[src/rtl/matvec3_result_packer.sv]
// matvec3_result_packer: groups three saturated elements into a vector with argmax and clip flag, buffered in a FIFO
module matvec3_result_packer #(
  parameter int IN_W  = 28,
  parameter int OUT_W = 16,
  parameter int DEPTH = 2
) (
  input  logic                    clk,
  input  logic                    reset,
  input  logic                    in_valid,
  output logic                    in_ready,
  input  logic signed [IN_W-1:0]  in_data,
  output logic                    out_valid,
  input  logic                    out_ready,
  output logic [3*OUT_W-1:0]      out_data,
  output logic [1:0]              out_argmax,
  output logic                    out_sat
);
  localparam int PW = DEPTH > 1 ? $clog2(DEPTH) : 1;
  localparam int CW = $clog2(DEPTH + 1);
  localparam logic signed [IN_W-1:0] SMAX = {{(IN_W-OUT_W+1){1'b0}}, {(OUT_W-1){1'b1}}};
  localparam logic signed [IN_W-1:0] SMIN = {{(IN_W-OUT_W+1){1'b1}}, {(OUT_W-1){1'b0}}};
  logic [1:0]               r_idx;
  logic signed [OUT_W-1:0]  r_a0, r_a1;
  logic                     r_c0, r_c1;
  logic [3*OUT_W-1:0]       r_data [DEPTH];
  logic [1:0]               r_arg  [DEPTH];
  logic                     r_sat  [DEPTH];
  logic [PW-1:0]            r_wp, r_rp;
  logic [CW-1:0]            r_cnt;
  logic                     w_hi, w_lo, w_clip, w_acc, w_push, w_pop, w_vsat;
  logic signed [OUT_W-1:0]  w_s;
  logic [1:0]               w_am;
  logic [3*OUT_W-1:0]       w_vec;
  // saturation of the incoming element, argmax of the vector being closed, handshakes and head view
  always_comb begin
    w_hi       = in_data > SMAX;
    w_lo       = in_data < SMIN;
    w_clip     = w_hi | w_lo;
    w_s        = w_hi ? SMAX[OUT_W-1:0] : w_lo ? SMIN[OUT_W-1:0] : in_data[OUT_W-1:0];
    w_am       = (r_a1 > r_a0) ? ((w_s > r_a1) ? 2'd2 : 2'd1) : ((w_s > r_a0) ? 2'd2 : 2'd0);
    w_vec      = {w_s, r_a1, r_a0};
    w_vsat     = w_clip | r_c0 | r_c1;
    in_ready   = (r_idx != 2'd2) || (r_cnt < CW'(DEPTH));
    out_valid  = r_cnt != '0;
    w_acc      = in_valid && in_ready;
    w_push     = w_acc && (r_idx == 2'd2);
    w_pop      = out_valid && out_ready;
    out_data   = r_data[r_rp];
    out_argmax = r_arg[r_rp];
    out_sat    = r_sat[r_rp];
  end
  // element position counter and assembly registers for elements 0 and 1
  always_ff @(posedge clk) begin
    if (reset) begin
      r_idx <= '0;
      r_a0  <= '0;
      r_a1  <= '0;
      r_c0  <= 1'b0;
      r_c1  <= 1'b0;
    end else if (w_acc) begin
      r_idx <= (r_idx == 2'd2) ? 2'd0 : r_idx + 2'd1;
      if (r_idx == 2'd0) begin
        r_a0 <= w_s;
        r_c0 <= w_clip;
      end
      if (r_idx == 2'd1) begin
        r_a1 <= w_s;
        r_c1 <= w_clip;
      end
    end
  end
  // in-order vector FIFO; simultaneous push and pop leave the count unchanged
  always_ff @(posedge clk) begin
    if (reset) begin
      r_wp  <= '0;
      r_rp  <= '0;
      r_cnt <= '0;
      for (int i = 0; i < DEPTH; i++) begin
        r_data[i] <= '0;
        r_arg[i]  <= '0;
        r_sat[i]  <= 1'b0;
      end
    end else begin
      if (w_push) begin
        r_data[r_wp] <= w_vec;
        r_arg[r_wp]  <= w_am;
        r_sat[r_wp]  <= w_vsat;
        r_wp         <= (r_wp == PW'(DEPTH - 1)) ? '0 : r_wp + 1'b1;
      end
      if (w_pop)
        r_rp <= (r_rp == PW'(DEPTH - 1)) ? '0 : r_rp + 1'b1;
      r_cnt <= r_cnt + CW'(w_push) - CW'(w_pop);
    end
  end
endmodule

[config.mk]
export PLATFORM = ihp-sg13g2
export DESIGN_NAME = matvec3_result_packer
export DESIGN_NICKNAME = d
export VERILOG_FILES = /design/src/rtl/matvec3_result_packer.sv
export SDC_FILE = /design/constraint.sdc
export NUM_CORES = 1
export LEC_CHECK = 0
export BUFFER_PORTS_ARGS = -buffer_cell sg13g2_buf_1
export CORE_UTILIZATION = 45
export DETAILED_ROUTE_END_ITERATION = 12
export PLACE_DENSITY = 0.62
export SLEW_MARGIN = 5
export SYNTH_ARGS = -nofsm -noshare
export SYNTH_HDL_FRONTEND = slang
export SYNTH_SLANG_ARGS = --single-unit
[constraint.sdc]
create_clock -name clk -period 3.07 [get_ports clk]
set_clock_uncertainty 0.15 [all_clocks]
set_input_delay 0.1535 -clock clk [delete_from_list [all_inputs] [get_ports clk]]
set_output_delay 0.1535 -clock clk [all_outputs]
set_load 0.03 [all_outputs]
==> results_dict.tcl, run 1 <==
set metrics [dict create \
    ys_ff_latch 143 \
    clk_transition_reported_paths_ns 0.02 \
    wl_per_cell_um 28.99 \
    outcome "complete, but fails checks" \
    fin_crit_ns 2.155 \
    grt_pass1_vias 7743 \
    grt_setup_unrepaired "no" \
    finalCritPeriodShare_pct 70.18 \
    firstDrtPassIters 4 \
    r2r_slack_ns 0.92 \
    rows 48 \
    multi_input_area_um2 6668 \
    syn-instance-count 966 \
    ys.flop_type "dfrbpq_1" \
    vdd_drop_max_mv 5.179 \
    seqCellArea_um2 7005 \
    fmax_mhz 464.1 \
    dr_total_vias 7574 \
    final.setup.tns_ns 0 \
    cts_setup_buffers 0 \
    yosys.cell_types.count 38 \
    crit_arrival_ns 2.26 \
    setup.worst_path.start_class "register" \
    final-instance-count-excl-fill 1242 \
    coreArea_um2 33180 \
    start_util_pct 45.61 \
    die_h_um 218.4 \
    power_density_nw_per_um2 289.1 \
    clkLatencyLatePin_ns 0.38 \
    synth_top_area_cell "dfrbpq_1" \
    synth.area.top_cells "dfrbpq_1 (46%), o21ai_1 (6.7%), mux2_1 (6.4%)" \
    clockBufferDepth 3 \
    drv_fanout 1 \
    die_w_um 218.4 \
    post_cts_resized 0 \
    drv_cap 0 \
    die_area_um2 47700 \
    hp-class "input port to register" \
    fill_cells 1901 \
    synth.avg_cell_area_um2 15.67 \
    cts_htree_levels 5 \
    grt_first_pass_wirelength_mm 54.37 \
    cts_tree "done" \
    synth_top_cell_area_share_pct 46.29 \
    drt_iter0_markers 346 \
    yosysMostFrequentCell "dfrbpq_1" \
    drc 0 \
    ioPinCount 85 \
    routed_wl_mm 36.00 \
    grt_max_degree 17 \
    route.antenna.remaining_nets 0 \
    seq_area_frac_synth_pct 46.29 \
    tightest_slew_ns 0.7255 \
    overflow 0 \
    place.gp.congestion 0.5282 \
    power_mw 5.208 \
    cts.sinks 143 \
    dpl.hpwl_mm 27.82 \
    slew_headroom_pct 71.06 \
    critPathCaptureType "register" \
    path_max_fanout 8 \
    syn2layout_area_growth_pct 19.00 \
    tap_cells 0 \
    yosysWarnings 1 \
    setup_violations 0 \
    synthTopCellsByCount "dfrbpq_1 (143), o21ai_1 (112), nor2_1 (97)" \
    dp.cells 1173 \
    antenna_found_initial 0 \
    portBuffers 84 \
    syn_area_um2 15140 \
    holdBufCountCts 4 \
    diodes 0 \
    p_leak_nw 1032 \
    slew_viol_final 0 \
    numCtsBuffers 49 \
    root_buffer "buf_8" \
    track_usage_pct 10.07 \
    violations "max-fanout violations" \
    drive_above_1_share_pct 5.314 \
    wl_metal4_mm 1.207 \
    metal3WireLength_mm 17.30 \
    wl_metal2_mm 17.40 \
    viasPerCell 6.098 \
    hold_violations 0 \
    worst-setup-path-type "register to register" \
    crit_required_ns 3.17 \
    nNetsFinal 1261 \
]
logic make-up after synthesis:
family / count (synthesis) / share of synthesized area, %
flip-flops: 143 / 46.29
other: 1 / 0.04796
AND/OR/NAND/NOR: 337 / 20.12
multiplexers: 53 / 6.354
buffers and inverters: 175 / 9.615
XOR/XNOR: 15 / 1.439
AO/OA/AOI/OAI: 242 / 16.14
critical path, cell delays in order, from the launching register on:
cell      delay [ns]
dfrbpq_1        0.21
inv_1           0.07
nand4_1         0.35
nor3_1          0.69
buf_8           0.24
buf_1           0.18
a22oi_1         0.10
inv_1           0.04
final cells by class:
cell class | count | area share [%]
repair buffers | 172 | 7.303
inverters | 73 | 2.216
flip-flops and latches | 143 | 38.89
tie cells | 143 | 5.762
multi-input cells | 647 | 37.02
clock inverters | 15 | 0.4533
clock buffers | 49 | 8.351
sequential cells by signal, summed over array words and instances (netlist names), named ones only:
register,count
r_data,96
r_a0,16
r_a1,16
r_arg,4
r_cnt,2
r_idx,2
r_sat,2
r_c0,1
r_c1,1
r_rp,1
r_wp,1
per-layer routing:
metal | up-vias | global-route usage, % | part of all wire, %
Metal1 | 3835 | - | -
Metal2 | 3512 | 23.34 | 48
Metal3 | 218 | 17.49 | 48
Metal4 | 9 | 0 | 3.4
Metal5 | - | 0 | 0.26
path summary, 6_finish.rpt:
kind | cells past startpoint | start | endpoint
min | 3 | in_data[10] | r_data[0][42]
max | 7 | r_idx[0] | r_data[0][17]
min reg2reg | 2 | r_data[0][36] | r_data[0][36]
max reg2reg | 7 | r_idx[0] | r_data[0][17]
stage by stage:
step	utilization (%)	setup slack [ns]	hold slack, ns	instance area [um^2]
floorplan	-	1.049	0.1119	16170
global placement	49.26	0.7306	0.1224	16340
detailed placement	49.26	0.6483	0.1259	16340
CTS	54.23	0.9486	0.03010	18000
global route	54.28	0.7170	0.002902	18010
finish	54.28	0.9154	0.07353	18010
cell usage in the layout (no fill, tap or decap), types with 4 or more instances in the layout:
| cell | count |
|---|---|
| buf_1 | 163 |
| nor2_1 | 97 |
| o21ai_1 | 112 |
| or3_1 | 4 |
| tiehi | 143 |
| a21oi_1 | 48 |
| a21o_1 | 7 |
| nand2b_1 | 34 |
| and4_1 | 4 |
| nor3_1 | 23 |
| a221oi_1 | 21 |
| xnor2_1 | 8 |
| or2_1 | 5 |
| buf_8 | 34 |
| xor2_1 | 7 |
| buf_16 | 16 |
| and2_1 | 7 |
| nand3b_1 | 37 |
| mux2_1 | 53 |
| a22oi_1 | 51 |
| nor4_1 | 9 |
| nand4_1 | 15 |
| inv_1 | 87 |
| dlygate4sd3_1 | 5 |
| nand3_1 | 11 |
| nand2_1 | 66 |
| dfrbpq_1 | 143 |
| nor2b_1 | 13 |
power breakdown:
group / total [mW] / switching (mW) / internal, mW
Clock: 2.26 / 0.700 / 1.56
Sequential: 2.61 / 0.0386 / 2.57
Combinational: 0.338 / 0.224 / 0.114
(Power assumes the default switching activity.)
==> inputs of run 2 (changes only) <==
--- a/config.mk
+++ b/config.mk
@@ -8,7 +8,7 @@
 export BUFFER_PORTS_ARGS = -buffer_cell sg13g2_buf_1
 export CORE_UTILIZATION = 45
 export DETAILED_ROUTE_END_ITERATION = 12
-export PLACE_DENSITY = 0.62
+export PLACE_DENSITY = 0.65
 export SLEW_MARGIN = 5
 export SYNTH_ARGS = -nofsm -noshare
 export SYNTH_HDL_FRONTEND = slang
==> constraint.sdc (replaced) <==
create_clock -name clk -period 1.95 [get_ports clk]
set_clock_uncertainty 0.15 [all_clocks]
set_input_delay 0.0975 -clock clk [delete_from_list [all_inputs] [get_ports clk]]
set_output_delay 0.0975 -clock clk [all_outputs]
set_load 0.03 [all_outputs]
==> run 2 against run 1 <==
  * Non-clock buffer count increased by 91
  * Final cell count up 7.3%
  * Largest power group unchanged
  * First-iteration DRC count up 14%
  * The run still ends with max-fanout violations unresolved
  * Global-route usage is essentially flat
  * Largest cell class unchanged
  * Critical endpoint is now r_arg[1][0]
  * Power increased by 57%
  * Highest routed layer unchanged
==> results_dict.tcl, run 2 (synthesis gave the netlist of run 1 again) <==
set metrics [dict create \
    route.antenna.remaining_nets 0 \
    grt_pass1_vias 7954 \
    top_regs "r_data x96, r_a0 x16, r_a1 x16" \
    vdd_drop_max_mv 5.900 \
    crit_arrival_ns 1.95 \
    finalCritPeriodShare_pct 95.86 \
    outcome "complete, but fails checks" \
    die_w_um 218.4 \
    drt_iter0_markers 393 \
    dp.cells 1266 \
    slew_headroom_pct 75.04 \
    place.gp.congestion 0.5371 \
    syn2layout_area_growth_pct 23.84 \
    crit_buf_inv 1 \
    final_util_pct 56.49 \
    hp-class "input port to register" \
    hold_violations 0 \
    grt_max_degree 17 \
    start_util_pct 45.61 \
    fill_cells 1875 \
    nNetsFinal 1352 \
    wl_metal4_mm 1.555 \
    gr-usage-metal3_pct 17.28 \
    path_max_fanout 5 \
    tap_cells 0 \
    root_buffer "buf_8" \
    die_h_um 218.4 \
    largest_register_ffs 96 \
    multi_input_area_um2 6668 \
    overflow 0 \
    cpLargestDelayFamily "compound AO/OA/AOI/OAI gates" \
    hold_end "r_data[1][35]" \
    cpMostUsedCell "o21ai_1" \
    slew_viol_final 0 \
    wl_per_cell_um 26.77 \
    tightest_slew_ns 0.6258 \
    p_leak_nw 992.3 \
    wl_metal2_mm 17.25 \
    drv_cap 0 \
    portBuffers 84 \
    dpl.hpwl_mm 28.41 \
    grt_first_pass_wirelength_mm 54.99 \
    dr_total_vias 7770 \
    timing.hold.ws_ns 0.01649 \
    r2r-end "r_arg[1][0]" \
    r2r_slack_ns 0.08 \
    cts_setup_buffers 0 \
    setup_violations 0 \
    drc 0 \
    timing.rr.start "r_a1[3]" \
    cts_tree "done" \
    firstDrtPassIters 4 \
    grt_use_metal2_pct 23.51 \
    diodes 0 \
    final_cell_mix "buf_1 (231), dfrbpq_1 (143), tiehi (143)" \
    critPathCaptureType "register" \
    clkLatencyLatePin_ns 0.37 \
    ioPinCount 85 \
    cp_slowest_stage_delay_ns 0.27 \
    worst-setup-path-type "register to register" \
    min_path_cells 3 \
    violations "max-fanout violations" \
    slowest_stage "dfrbpq_1" \
    die_area_um2 47700 \
    post-place-ws_ns -0.08187 \
    top_usage_layer "Metal2" \
    largest_register "r_data" \
    grt_setup_unrepaired "no" \
    power_density_nw_per_um2 436.9 \
    post_cts_resized 0 \
    worstHoldStart "in_data[3]" \
    coreArea_um2 33180 \
    routed_wl_mm 35.68 \
    viasPerCell 5.829 \
    drive_above_1_share_pct 6.827 \
    fmax_mhz 535.0 \
    crit_required_ns 2.03 \
    clk_transition_reported_paths_ns 0.03 \
    rr_worst_depth 10 \
    numCtsBuffers 49 \
    cts.sinks 143 \
    seqCellArea_um2 7005 \
    track_usage_pct 10.09 \
    place_area_um2 17110 \
    fin_ws_ns 0.08067 \
    path_cells "o21ai_1, inv_1, a221oi_1, a21oi_1, or3_1, nor3_1, a221oi_1, o21ai_1, nor3_2, o21ai_1" \
    drv_fanout 1 \
    metal3WireLength_mm 16.83 \
    rows 48 \
    cts_htree_levels 5 \
    clockBufferDepth 3 \
    setup.worst_path.start_class "register" \
    final-instance-count-excl-fill 1333 \
    grtUsagemetal4_pct 0.1848 \
    stdcell_area_um2 18740 \
    final_common_cell "buf_1" \
    antenna_found_initial 0 \
    fin_crit_ns 1.869 \
]
## run 2: metal layers
metal,up-vias,share of wire [%]
Metal5,-,0.14
Metal4,9,4.4
Metal3,225,47
Metal2,3518,48
Metal1,4018,-
## run 2: report_power, final
part           switching (mW)  total, mW  internal (mW)
combinational           0.363      0.572          0.208
sequential             0.0575       4.10           4.05
clock                    1.06       3.51           2.45
total                    1.48       8.19           6.71
## run 2: worst max path at each step
stage	start	end	slack, ns	depth (start not counted)
2_1_floorplan	in_data[17]	r_arg[0][1]	0.03	12
3_3_place_gp	in_data[22]	r_arg[0][1]	-0.09	13
3_5_place_dp	in_data[22]	r_arg[1][1]	-0.08	13
4_1_cts	r_a1[3]	r_arg[1][0]	0.15	10
5_1_grt	r_a1[3]	r_arg[1][0]	0.01	10
6_report	r_a1[3]	r_arg[1][0]	0.08	10
## run 2: layout make-up
| type | count | share of cell area (%) |
|---|---|---|
| flip-flops and latches | 143 | 37.37 |
| repair buffers | 263 | 10.93 |
| tie cells | 143 | 5.537 |
| clock buffers | 49 | 8.024 |
| inverters | 73 | 2.130 |
| clock inverters | 15 | 0.4356 |
| multi-input cells | 647 | 35.57 |
## run 2: repair_timing
action,CTS,global route
hold endpoints to repair,8,0
hold buffers,3,0
setup endpoints to repair,0,0
## run 2: worst register-to-register path, delay by kind of cell, from the launching register on
family / cells / stage delay [ns]
flops: 1 / 0.27
compound gates: 6 / 0.85
buf+inv: 1 / 0.05
simple gates: 3 / 0.42
## run 2: metrics by stage
step	total power, mW	setup TNS [ns]
after detailed placement	4.689	-0.2646
after CTS	8.211	0
after global placement	4.682	-0.2759
final	8.189	0
after floorplan	4.514	0
after global routing	8.433	0
==> inputs of run 3 (changes only) <==
--- a/config.mk
+++ b/config.mk
@@ -8,7 +8,7 @@
 export BUFFER_PORTS_ARGS = -buffer_cell sg13g2_buf_1
 export CORE_UTILIZATION = 45
 export DETAILED_ROUTE_END_ITERATION = 12
-export PLACE_DENSITY = 0.65
+export SKIP_CTS_REPAIR_TIMING = 1
 export SLEW_MARGIN = 5
 export SYNTH_ARGS = -nofsm -noshare
 export SYNTH_HDL_FRONTEND = slang
==> constraint.sdc (replaced) <==
create_clock -name clk -period 1.85 [get_ports clk]
set_clock_uncertainty 0.15 [all_clocks]
set_input_delay 0.0925 -clock clk [delete_from_list [all_inputs] [get_ports clk]]
set_output_delay 0.0925 -clock clk [all_outputs]
set_load 0.03 [all_outputs]
==> run 3 against run 2 <==
  * The flow finishes with violations (negative hold slack, max-fanout violations)
  * Via count increased by 0.99%
  * Global-route usage about the same
  * Combinational power increased by 14%
  * Wire length increased by 0.80%
  * Core utilization increased by 0.75 points
  * Final cell count increased by 1.4%
  * Power increased by 5.9%
  * Critical path depth unchanged
  * Setup slack got worse by 0.033 ns
==> results_dict.tcl, run 3 (synthesis gave the netlist of run 1 again) <==
set metrics [dict create \
    slew_headroom_pct 83.96 \
    portBuffers 84 \
    nNetsFinal 1370 \
    worst-setup-path-type "register to register" \
    route.antenna.remaining_nets 0 \
    setup.worst_path.start_class "register" \
    firstDrtPassIters 5 \
    critPathCaptureType "register" \
    power_density_nw_per_um2 456.7 \
    largest_register_ffs 96 \
    clkPwrFrac_pct 42.7 \
    grt_pass1_vias 7837 \
    final_cell_mix "buf_1 (238), tiehi (143), dfrbpq_1 (139)" \
    syn2layout_area_growth_pct 25.50 \
    slew_viol_final 0 \
    internal_power_mw 7.099 \
    crit_arrival_ns 1.89 \
    finalCritPeriodShare_pct 97.40 \
    seqCellArea_um2 7013 \
    largest_register "r_data" \
    top_regs "r_data x96, r_a0 x16, r_a1 x16" \
    drive_above_1_share_pct 8.068 \
    p_comb_share_pct 7.5 \
    metal3WireLength_mm 16.94 \
    cts.sinks 143 \
    dpl.hpwl_mm 28.79 \
    swShare_pct 18.15 \
    wl_per_cell_um 26.62 \
    hold_violations 1 \
    diodes 0 \
    dr_total_vias 7847 \
    p_leak_nw 978.6 \
    routed_wl_mm 35.97 \
    seqPwrFrac_pct 49.8 \
    setup_violations 0 \
    start_util_pct 45.61 \
    timing.hold.ws_ns -0.008176 \
    cts_tree "done" \
    fill_cells 1882 \
    path_max_fanout 7 \
    multi_input_area_um2 6675 \
    viasPerCell 5.808 \
    grt_first_pass_wirelength_mm 54.73 \
    root_buffer "buf_8" \
    vdd_drop_max_mv 14.04 \
    hp-class "input port to register" \
    clockBufferDepth 3 \
    ioPinCount 85 \
    clk_transition_reported_paths_ns 0.03 \
    crit_required_ns 1.94 \
    drv_cap 0 \
    fmax_mhz 554.9 \
    antenna_found_initial 0 \
    die_w_um 218.4 \
    tap_cells 0 \
    die_h_um 218.4 \
    drv_fanout 1 \
    die_area_um2 47700 \
    tightest_slew_ns 0.4021 \
    drt_iter0_markers 401 \
    p_sw_mw 1.574 \
    drc 0 \
    grt_max_degree 17 \
    track_usage_pct 10.09 \
    violations "negative hold slack, max-fanout violations" \
    overflow 0 \
    coreArea_um2 33180 \
    final.setup.tns_ns 0 \
    final_common_cell "buf_1" \
    wl_metal4_mm 1.384 \
    rows 48 \
    place.gp.congestion 0.5392 \
    outcome "complete, but fails checks" \
    cts_htree_levels 5 \
    numCtsBuffers 49 \
    wl_metal2_mm 17.57 \
    clkLatencyLatePin_ns 0.37 \
    fin_crit_ns 1.802 \
]
[run 3: area by class of cell]
type                    instances  area share, %
tie cells                     143          5.464
flip-flops and latches        143          36.92
clock inverters                15         0.4298
clock buffers                  49          7.919
inverters                      73          2.121
multi-input cells             647          35.14
repair buffers                281          12.01
[run 3: power groups by stage]
stage / combinational (mW) / sequential, mW / clock, mW
final: 0.650 / 4.32 / 3.71
after detailed placement: 0.603 / 4.35 / 0
after floorplan: 0.446 / 4.31 / 0
after global routing: 0.715 / 4.32 / 3.89
after CTS: 0.606 / 4.32 / 3.74
after global placement: 0.597 / 4.35 / 0
[run 3: worst paths after layout]
check        cells past startpoint       endpoint          start  slack, ns
max                             10    r_arg[0][0]        r_a1[8]       0.05
min reg2reg                      2  r_data[0][38]  r_data[0][38]       0.14
min                              3  r_data[1][35]     in_data[3]     -0.008
max reg2reg                     10    r_arg[0][0]        r_a1[8]       0.05
[run 3: layer usage]
layer,GRT usage [%],share of wire [%]
Metal5,0,0.19
Metal4,0,3.8
Metal3,17.12,47
Metal2,23.89,49
[run 3: metrics by stage]
stage               area, um^2  power [mW]  instances  setup WS, ns  utilization [%]
floorplan                16180       4.758       1108      -0.05292                -
global placement         17270       4.948       1277       -0.1506            52.04
detailed placement       17270       4.955       1278       -0.1766            52.06
CTS                      18860       8.661       1342       0.04618            56.84
global route             19000       8.924       1351     -0.009154            57.25
finish                   19000       8.675       1351       0.04803            57.25
[run 3: worst max-delay path: stages (launching register included)]
cell      delay (ns)
dfrbpq_1        0.30
nand2b_1        0.12
nand4_1         0.18
a221oi_1        0.17
nand2_1         0.12
o21ai_1         0.14
o21ai_1         0.12
buf_8           0.10
buf_1           0.06
or2_1           0.10
o21ai_1         0.09
